--- src/rtl/rgb_processor.sv ---
// rgb_processor: three independent 8-bit colour channel registers.
//
// Each rising edge, in priority order:
//   rst               -> all channels cleared to 8'h00
//   write_enable_init -> channels loaded from r_in/g_in/b_in
//   otherwise         -> every channel steps by its own STEP_x, adding when s=0 and
//                        subtracting when s=1. With SATURATE=1 results clamp to
//                        8'h00/8'hFF; with SATURATE=0 they wrap modulo 256.
//
// Parameters:
//   STEP_R/STEP_G/STEP_B  per-channel step size (0 holds that channel while stepping)
//   SATURATE              1 = clamp at 0/255, 0 = modulo-256 wrap
//
// Ports:
//   clk                   sole clock, rising edge
//   rst                   synchronous active-high reset
//   r_in/g_in/b_in        load values
//   write_enable_init     load strobe
//   s                     step direction: 0 = add, 1 = subtract
//   r_out/g_out/b_out     channel registers, driven straight from flops
module rgb_processor #(
  parameter logic [7:0] STEP_R   = 8'd1,
  parameter logic [7:0] STEP_G   = 8'd1,
  parameter logic [7:0] STEP_B   = 8'd1,
  parameter bit         SATURATE = 1'b1
) (
  input  logic       clk,
  input  logic       rst,
  input  logic [7:0] r_in,
  input  logic [7:0] g_in,
  input  logic [7:0] b_in,
  input  logic       write_enable_init,
  input  logic       s,
  output logic [7:0] r_out,
  output logic [7:0] g_out,
  output logic [7:0] b_out
);

  logic [7:0] r_q, r_d;
  logic [7:0] g_q, g_d;
  logic [7:0] b_q, b_d;

  // One channel step computed at 9 bits. Bit 8 is the carry on add and the
  // borrow on subtract, so it doubles as the out-of-range flag for clamping.
  function automatic logic [7:0] step_chan(input logic [7:0] cur,
                                           input logic [7:0] step,
                                           input logic       sub);
    logic [8:0] sum;
    logic [8:0] diff;
    logic [7:0] res;
    sum  = {1'b0, cur} + {1'b0, step};
    diff = {1'b0, cur} - {1'b0, step};
    if (sub) begin
      res = (SATURATE && diff[8]) ? 8'h00 : diff[7:0];
    end else begin
      res = (SATURATE && sum[8]) ? 8'hFF : sum[7:0];
    end
    return res;
  endfunction

  always_comb begin
    r_d = r_q;
    g_d = g_q;
    b_d = b_q;
    if (write_enable_init) begin
      r_d = r_in;
      g_d = g_in;
      b_d = b_in;
    end else begin
      r_d = step_chan(r_q, STEP_R, s);
      g_d = step_chan(g_q, STEP_G, s);
      b_d = step_chan(b_q, STEP_B, s);
    end
  end

  always_ff @(posedge clk) begin
    if (rst) begin
      r_q <= 8'h00;
      g_q <= 8'h00;
      b_q <= 8'h00;
    end else begin
      r_q <= r_d;
      g_q <= g_d;
      b_q <= b_d;
    end
  end

  assign r_out = r_q;
  assign g_out = g_q;
  assign b_out = b_q;

endmodule

--- config.mk ---
export PLATFORM = ihp-sg13g2
export DESIGN_NAME = rgb_processor
export DESIGN_NICKNAME = d
export VERILOG_FILES = /design/src/rtl/rgb_processor.sv
export SDC_FILE = /design/constraint.sdc
export NUM_CORES = 1
export LEC_CHECK = 0
export BUFFER_PORTS_ARGS = -buffer_cell sg13g2_buf_2
export CAP_MARGIN = 25
export CELL_PAD_IN_SITES_DETAIL_PLACEMENT = 0
export CELL_PAD_IN_SITES_GLOBAL_PLACEMENT = 1
export CORE_MARGIN = 25
export CORE_UTILIZATION = 39
export CTS_CLUSTER_DIAMETER = 200
export DETAILED_ROUTE_END_ITERATION = 10
export PLACE_DENSITY = 0.74
export SLEW_MARGIN = 20
export SYNTH_ARGS = -nofsm -noshare
export SYNTH_HDL_FRONTEND = slang
export SYNTH_SLANG_ARGS = --single-unit
--- constraint.sdc ---
create_clock -name clk -period 3.2 [get_ports clk]
set_clock_uncertainty 0.15 [all_clocks]
set_input_delay 0.64 -clock clk [delete_from_list [all_inputs] [get_ports clk]]
set_output_delay 0.64 -clock clk [all_outputs]
set_load 0.05 [all_outputs]
==> impl_metrics.ini, run 1 <==
[cells_and_area]
antennaDiodeCount = 0
drive_above_1_share_pct = 15.7
instances_no_fill = 370
nets = 400
synthToLayoutAreaGrowth_pct = 19.7
finalCoreUtilization_pct = 48.4

[global_route]
grt_pass1_vias = 2340
antenna_found_initial = 0
grt.overflow.total = 0
grt_first_pass_wirelength_um = 14300
grt_usage_pct = 5.74
grt_max_degree = 9

[routing]
routedWlPerCell_um = 24.2
routed_wl_um = 8960
drc = 0
wl_metal4_um = 73
via_per_inst = 6.03
drtAntennaViolNets = 0
metal2_length_um = 4830
wl_metal3_um = 4060
via_count = 2230
maxUsedRoutingLayer = Metal4
drt_iter0_drc = 133
drtPass1Iterations = 4

[clock_network]
clockBufferDepth = 2
clk_pin_slew_ns = 0.05
tritoncts = built
htree_levels = 2
root_buffer = buf_4
cts_resized = 0
cts_setup_buffers = 0
cts_num_sinks = 24
cts_hold_buffers = 0
cts_buffers = 5
clkLatencyLatePin_ns = 0.19

[synth]
yosys_warnings = 1
synthFlopType = dfrbpq_1
synth_top_area_share_pct = 31.9
synth_seq_area_share_pct = 31.9
syn_area_per_cell_um2 = 13.2
synthTopCellsByArea = dfrbpq_1 (32%), a221oi_1 (9.8%), o21ai_1 (5.2%)
yosysMostFrequentCell = inv_1
synth.distinct_cells = 32
yosys.area.top_type = dfrbpq_1
synth_area_um2 = 3690
synth_seq_cells = 24
synthCells = 280
synth_common_cells = inv_1 (29), nor2_1 (26), a221oi_1 (25)

[sta]
post-route-period-util_pct = 59.6
drv_slew = 0
drv_fanout = 0
worst_slew_pin_slew_ns = 0.354
rsz0062_at_grt = no
fmax_mhz = 525
slew_headroom_pct = 85.9
setup_slack_ns = 1.29
setup-violations-final = 0
fin_crit_ns = 1.91
finalHoldViolations = 0
fin_tns_setup_ns = 0

[setup_path]
start_kind = input pin
cp_slowest_stage_delay_ns = 0.19
critPathLaunch = s
end_kind = flop
crit_type = input pin to flop
cpMostUsedCell = buf_1
cp.arrival_ns = 1.81
path_cells = buf_2 > buf_1 > buf_1 > buf_1 > buf_1 > nor3_1 > a21o_1 > a221oi_1 > a221oi_1
critPathMaxFanout = 8
crit_required_ns = 3.11
r2r_start = b_out[0]$_SDFF_PP0_
cp_slowest_cell = buf_1
critPathBufInv = 5
cp_top_family = buffers and inverters

[power]
power_uw = 793
power.density_nw_per_um2 = 180
vdd_drop_max_mv = 1.17
leakage_nw = 305

[hold_path]
hold_class = flop to flop
hp-start = b_out[6]$_SDFF_PP0_

[place]
dp.cells = 365
dpl_worst_slack_ns = 1.09
place_congestion = 0.496
hpwl_um = 7170
portBuffers = 51

[flow_run]
cap_viol_max_count = 0

[floorplan]
io_pins = 52
start_util_pct = 40.4
dieArea_um2 = 21700
fp.dieW_um = 147
nWellTaps = 0
num_rows = 25
coreArea_um2 = 9120
die_h_um = 147

[status]
outcome = completed
-- worst reg2reg max path, delay by kind of cell, from the launching register on --
kind | cells | stage delay, ns
buf+inv | 1 | 0.19
compound gates | 2 | 0.27
simple gates | 3 | 0.62
flops | 1 | 0.24
-- final timing paths --
path | endpoint | slack [ns] | cells past startpoint
max reg2reg | b_out[2]$_SDFF_PP0_ | 1.59 | 6
max | g_out[3]$_SDFF_PP0_ | 1.29 | 9
min reg2reg | b_out[5]$_SDFF_PP0_ | 0.23 | 2
min | b_out[5]$_SDFF_PP0_ | 0.23 | 2
-- registers in the layout (all words and copies together), names as in the netlist --
name and flops:
b_out 8, g_out 8, r_out 8
-- stage by stage --
step / cell area (um2) / hold WS [ns]
2_1_floorplan: 3850 / 0.316
3_3_place_gp: 4340 / 0.218
3_5_place_dp: 4340 / 0.220
4_1_cts: 4410 / 0.240
5_1_grt: 4410 / 0.271
6_report: 4410 / 0.230
-- layout by cell type (no fill, tap or decap) --
cell type	n
buf_1	29
nor2_1	26
a21oi_1	17
and4_1	3
a22oi_1	6
dfrbpq_1	24
xor2_1	2
nand4_1	3
inv_1	29
nand2b_1	7
and3_1	3
nor4_2	1
nand2_1	21
a21oi_2	1
buf_2	51
or2_1	6
mux4_1	1
a221oi_1	25
o21ai_1	21
tiehi	24
or4_1	3
and2_1	3
or3_1	1
mux2_1	6
nor4_1	8
nand3_1	6
nor2b_1	10
nand3b_1	3
a21o_1	4
buf_4	5
nor3_1	20
xnor2_1	1
-- layout make-up --
cell class	instances	area, um2
inverters	29	158
clock buffers	5	72.6
fillers	595	4700
repair buffers	80	673
flip-flops and latches	24	1180
multi-input cells	208	2160
tie cells	24	174
-- report_power, final --
part           switching, mW  internal (mW)
clock                 0.0706         0.0578
combinational          0.135         0.0794
sequential            0.0189          0.431
total                  0.224          0.569
-- per-layer routing --
| metal | global-route usage [%] | vias to the layer above |
|---|---|---|
| Metal1 | - | 1195 |
| Metal2 | 14.3 | 1010 |
| Metal3 | 9.27 | 25 |
| Metal4 | 0 | 0 |
| Metal5 | 0 | - |
-- cells by family (layout without fill, tap and decap cells) --
logic type	count (synthesis)	after routing	share of synthesized area, %
compound gates	74	74	22.7
buf+inv	47	114	9.35
mux	7	7	3.99
xor+xnor	3	3	1.18
flops	24	24	31.9
simple gates	124	124	30.7
other cells	1	24	0.197
Power figures use the tool's default switching activity.
==> run 2: changes to the inputs <==
--- a/config.mk
+++ b/config.mk
@@ -5,6 +5,7 @@
 export SDC_FILE = /design/constraint.sdc
 export NUM_CORES = 1
 export LEC_CHECK = 0
+export ABC_AREA = 1
 export BUFFER_PORTS_ARGS = -buffer_cell sg13g2_buf_2
 export CAP_MARGIN = 25
 export CELL_PAD_IN_SITES_DETAIL_PLACEMENT = 0
@@ -13,7 +14,7 @@
 export CORE_UTILIZATION = 39
 export CTS_CLUSTER_DIAMETER = 200
 export DETAILED_ROUTE_END_ITERATION = 10
-export PLACE_DENSITY = 0.74
+export PLACE_DENSITY = 0.77
 export SLEW_MARGIN = 20
 export SYNTH_ARGS = -nofsm -noshare
 export SYNTH_HDL_FRONTEND = slang
==> constraint.sdc (replaced) <==
create_clock -name clk -period 2 [get_ports clk]
set_clock_uncertainty 0.15 [all_clocks]
set_input_delay 0.4 -clock clk [delete_from_list [all_inputs] [get_ports clk]]
set_output_delay 0.4 -clock clk [all_outputs]
set_load 0.05 [all_outputs]
==> impl_metrics.ini, run 2 <==
[sta]
post-route-period-util_pct = 69.8
fin_tns_setup_ns = 0
slew_headroom_pct = 89.6
fin_crit_ns = 1.40
finalHoldViolations = 0
whs_ns = 0.175
setup_slack_ns = 0.605
drv_fanout = 0
fmax_mhz = 717
rsz0062_at_grt = no
setup-violations-final = 0
worst_slew_pin_slew_ns = 0.261
drv_slew = 0

[synth]
synth_common_cells = nand2_1 (48), nor2_1 (41), nand3_1 (35)
synth.distinct_cells = 20
yosys_warnings = 1
synth_seq_area_share_pct = 35.4
yosys.area.top_type = dfrbpq_1
synth_top_area_share_pct = 35.4
yosysMostFrequentCell = nand2_1
synthCells = 277
synthFlopType = dfrbpq_1
synth_area_um2 = 3320
synthTopCellsByArea = dfrbpq_1 (35%), nand2_1 (10%), nand3_1 (9.6%)
synth_seq_cells = 24
syn_area_per_cell_um2 = 12.0

[place]
placed_area_um2 = 3920
hpwl_um = 6120
place_congestion = 0.524
dp.cells = 355
portBuffers = 51
dpl_worst_slack_ns = 0.540

[setup_path]
start_kind = flop
crit_type = flop to flop
crit_required_ns = 1.93
cp.arrival_ns = 1.32
end_kind = flop
r2r_start = g_out[0]$_SDFF_PP0_
critPathMaxFanout = 5
critPathLaunch = g_out[0]$_SDFF_PP0_

[clock_network]
cts_setup_buffers = 0
tritoncts = built
clkLatencyLatePin_ns = 0.20
clk_pin_slew_ns = 0.05
cts_num_sinks = 24
cts_resized = 0
root_buffer = buf_4
cts_hold_buffers = 0
cts_buffers = 5
htree_levels = 2
clockBufferDepth = 2

[global_route]
grt_usage_pct = 5.18
antenna_found_initial = 0
grt_max_degree = 9
grt_pass1_vias = 1957
grt_first_pass_wirelength_um = 11700
grt.overflow.total = 0

[power]
pwr-share-seq_pct = 59.4
clkPwrFrac_pct = 17.3
internal-power_uw = 876
p_sw_share_pct = 27.5
power.density_nw_per_um2 = 302
vdd_drop_max_mv = 2.23
power.switching_uw = 332
power_mw = 1.21
combPwrFrac_pct = 23.2
leakage_nw = 275

[routing]
drc = 0
drtAntennaViolNets = 0
routedWlPerCell_um = 20.8
via_per_inst = 5.28
via_count = 1902
drtPass1Iterations = 4
routed_wl_um = 7490
drt_iter0_drc = 138

[floorplan]
die_h_um = 142
io_pins = 52
nWellTaps = 0
num_rows = 24
start_util_pct = 39.9
dieArea_um2 = 20200
fp.dieW_um = 142
coreArea_um2 = 8320

[hold_path]
hp-start = rst
hold_class = input pin to flop

[cells_and_area]
instances_no_fill = 360
fill_cells = 564
drive_above_1_share_pct = 19.4
layout_commonest_cell = buf_2
synthToLayoutAreaGrowth_pct = 20.3
finalCoreUtilization_pct = 48.0
final_cell_mix = buf_2 (51), nand2_1 (48), nor2_1 (41)
antennaDiodeCount = 0
final_area_um2 = 4000
nets = 390

[flow_run]
cap_viol_max_count = 0

[status]
outcome = completed
[run 2: final timing paths]
kind	endpoint	slack, ns	depth (start not counted)
max reg2reg	g_out[0]$_SDFF_PP0_	0.60	8
max	g_out[0]$_SDFF_PP0_	0.60	8
min	r_out[1]$_SDFF_PP0_	0.17	2
min reg2reg	g_out[7]$_SDFF_PP0_	0.22	2
[run 2: cell type report]
| class | count | area, um2 | area share (%) |
|---|---|---|---|
| repair buffers | 64 | 557 | 13.9 |
| tie cells | 24 | 174 | 4.36 |
| clock buffers | 5 | 72.6 | 1.82 |
| multi-input cells | 213 | 1850 | 46.3 |
| inverters | 30 | 165 | 4.13 |
| flip-flops and latches | 24 | 1180 | 29.4 |
[run 2: critical path: stages (launching register included)]
cell      delay (ns)
dfrbpq_1        0.23
nand3_1         0.17
nor2_2          0.11
nand3_1         0.20
nor3_2          0.13
nand2_2         0.12
nand2_1         0.07
a21oi_1         0.04
nor2_1          0.05
[run 2: per-layer routing]
metal | vias up | track usage, % | wire [um]
Metal4 | 0 | 0 | 47
Metal5 | - | 0 | 0
Metal3 | 10 | 8.92 | 3510
Metal1 | 1072 | - | -
Metal2 | 820 | 12.1 | 3930
[run 2: cell families after synthesis]
| family | synth area share (%) |
|---|---|
| xor+xnor | 1.75 |
| compound gates | 15.3 |
| other cells | 0.219 |
| flops | 35.4 |
| buf+inv | 8.63 |
| simple gates | 38.7 |
[run 2: power groups by stage]
stage / combinational [mW] / clock (mW) / sequential, mW
after floorplan: 0.143 / 0 / 0.783
after global placement: 0.281 / 0 / 0.726
after detailed placement: 0.282 / 0 / 0.727
after CTS: 0.283 / 0.215 / 0.718
after global routing: 0.311 / 0.238 / 0.722
final: 0.281 / 0.210 / 0.718
==> run 3: changes to the inputs <==
--- a/config.mk
+++ b/config.mk
@@ -5,7 +5,7 @@
 export SDC_FILE = /design/constraint.sdc
 export NUM_CORES = 1
 export LEC_CHECK = 0
-export ABC_AREA = 1
+export ABC_AREA = 0
 export BUFFER_PORTS_ARGS = -buffer_cell sg13g2_buf_2
 export CAP_MARGIN = 25
 export CELL_PAD_IN_SITES_DETAIL_PLACEMENT = 0
@@ -14,7 +14,7 @@
 export CORE_UTILIZATION = 39
 export CTS_CLUSTER_DIAMETER = 200
 export DETAILED_ROUTE_END_ITERATION = 10
-export PLACE_DENSITY = 0.77
+export PLACE_DENSITY = 0.74
 export SLEW_MARGIN = 20
 export SYNTH_ARGS = -nofsm -noshare
 export SYNTH_HDL_FRONTEND = slang
==> constraint.sdc (replaced) <==
create_clock -name clk -period 1.5 [get_ports clk]
set_clock_uncertainty 0.15 [all_clocks]
set_input_delay 0.3 -clock clk [delete_from_list [all_inputs] [get_ports clk]]
set_output_delay 0.3 -clock clk [all_outputs]
set_load 0.05 [all_outputs]
==> impl_metrics.ini, run 3 (synthesis gave the netlist of run 1 again) <==
[status]
outcome = completed

[power]
p_sw_share_pct = 27.7
leakage_nw = 298
combPwrFrac_pct = 27.3
vdd_drop_max_mv = 2.50
power.switching_uw = 467
clkPwrFrac_pct = 15.7
pwr-share-seq_pct = 57.1
power.density_nw_per_um2 = 375
internal-power_mw = 1.22

[setup_path]
cpMostUsedCell = a221oi_1
crit_required_ns = 1.41
cp_top_family = simple AND/OR/NAND/NOR gates
end_kind = flop
path_cells = or4_1 > nor4_1 > nor3_1 > a221oi_1 > a221oi_1
cp.arrival_ns = 1.26
critPathMaxFanout = 6
cp_slowest_stage_delay_ns = 0.28
critPathBufInv = 0
crit_type = flop to flop
cp_slowest_cell = or4_1
start_kind = flop

[routing]
drt_iter0_drc = 153
wl_metal4_um = 137
via_count = 2215
routed_wl_um = 8760
maxUsedRoutingLayer = Metal4
wl_metal3_um = 4010
via_per_inst = 5.80
drc = 0
metal2_length_um = 4620
drtAntennaViolNets = 0
drtPass1Iterations = 4
routedWlPerCell_um = 22.9

[sta]
finalHoldViolations = 0
drv_slew = 0
worst_slew_pin_slew_ns = 0.292
drv_fanout = 0
fin_crit_ns = 1.35
setup-violations-final = 0
rsz0062_at_grt = no
setup_slack_ns = 0.151
fmax_mhz = 741
slew_headroom_pct = 88.4
post-route-period-util_pct = 89.9
fin_tns_setup_ns = 0

[cells_and_area]
synthToLayoutAreaGrowth_pct = 22.3
nets = 412
drive_above_1_share_pct = 16.8
final_cell_mix = buf_2 (57), buf_1 (35), inv_1 (29)
antennaDiodeCount = 0
layout_commonest_cell = buf_2
final_area_um2 = 4510

[place]
portBuffers = 51
place_congestion = 0.491
placed_area_um2 = 4430
hpwl_um = 7130
dpl_worst_slack_ns = 0.0785

[floorplan]
fp.dieW_um = 147
die_h_um = 147
coreArea_um2 = 9120
io_pins = 52
start_util_pct = 40.4
num_rows = 25
dieArea_um2 = 21700
nWellTaps = 0

[clock_network]
clk_pin_slew_ns = 0.05
clkLatencyLatePin_ns = 0.19
cts_buffers = 5
cts_num_sinks = 24
cts_hold_buffers = 0
root_buffer = buf_4
tritoncts = built
htree_levels = 2
clockBufferDepth = 2

[hold_path]
hold_class = input pin to flop

[global_route]
grt_max_degree = 9
antenna_found_initial = 0
grt_usage_pct = 5.73
grt_first_pass_wirelength_um = 14500
grt_pass1_vias = 2369
grt.overflow.total = 0

[flow_run]
cap_viol_max_count = 0
run 3: what timing repair did:
action                     in CTS  in global routing
gates resized for setup         0                  0
setup endpoints to repair       0                  1
setup buffers                   0                  1
run 3: layout make-up:
| class | count | area [um2] |
|---|---|---|
| repair buffers | 92 | 771 |
| tie cells | 24 | 174 |
| inverters | 29 | 158 |
| fillers | 599 | 4610 |
| flip-flops and latches | 24 | 1180 |
| clock buffers | 5 | 72.6 |
| multi-input cells | 208 | 2160 |
run 3: per-layer routing:
| layer | vias up | global-route usage [%] |
|---|---|---|
| Metal1 | 1213 | - |
| Metal2 | 979 | 13.9 |
| Metal3 | 23 | 9.50 |
| Metal4 | 0 | 0 |
| Metal5 | - | 0 |
run 3: worst paths after layout:
path / from / to / slack (ns) / depth (start not counted)
max: r_out[1]$_SDFF_PP0_ / r_out[2]$_SDFF_PP0_ / 0.15 / 5
min: r_in[4] / r_out[4]$_SDFF_PP0_ / 0.13 / 3
max reg2reg: r_out[1]$_SDFF_PP0_ / r_out[2]$_SDFF_PP0_ / 0.15 / 5
min reg2reg: b_out[6]$_SDFF_PP0_ / b_out[5]$_SDFF_PP0_ / 0.23 / 2
run 3: worst min-delay path: stages:
cell    delay, ns
buf_2        0.06
nor2_1       0.05
nor3_1       0.04
run 3: through the flow:
| step | hold WS (ns) | util (%) | total power [mW] | instances |
|---|---|---|---|---|
| final | 0.130 | 49.5 | 1.69 | 382 |
| after global placement | 0.226 | 48.6 | 1.43 | 376 |
| after detailed placement | 0.227 | 48.6 | 1.43 | 376 |
| after global routing | 0.119 | 49.5 | 1.79 | 382 |
| after CTS | 0.121 | 49.4 | 1.71 | 381 |
| after floorplan | 0.253 | - | 1.30 | 303 |
run 3: power by group through the flow:
stage / clock network (mW) / logic [mW] / registers (mW)
floorplan: 0 / 0.245 / 1.05
global placement: 0 / 0.457 / 0.975
detailed placement: 0 / 0.459 / 0.975
CTS: 0.284 / 0.461 / 0.963
global route: 0.309 / 0.512 / 0.970
finish: 0.265 / 0.461 / 0.964
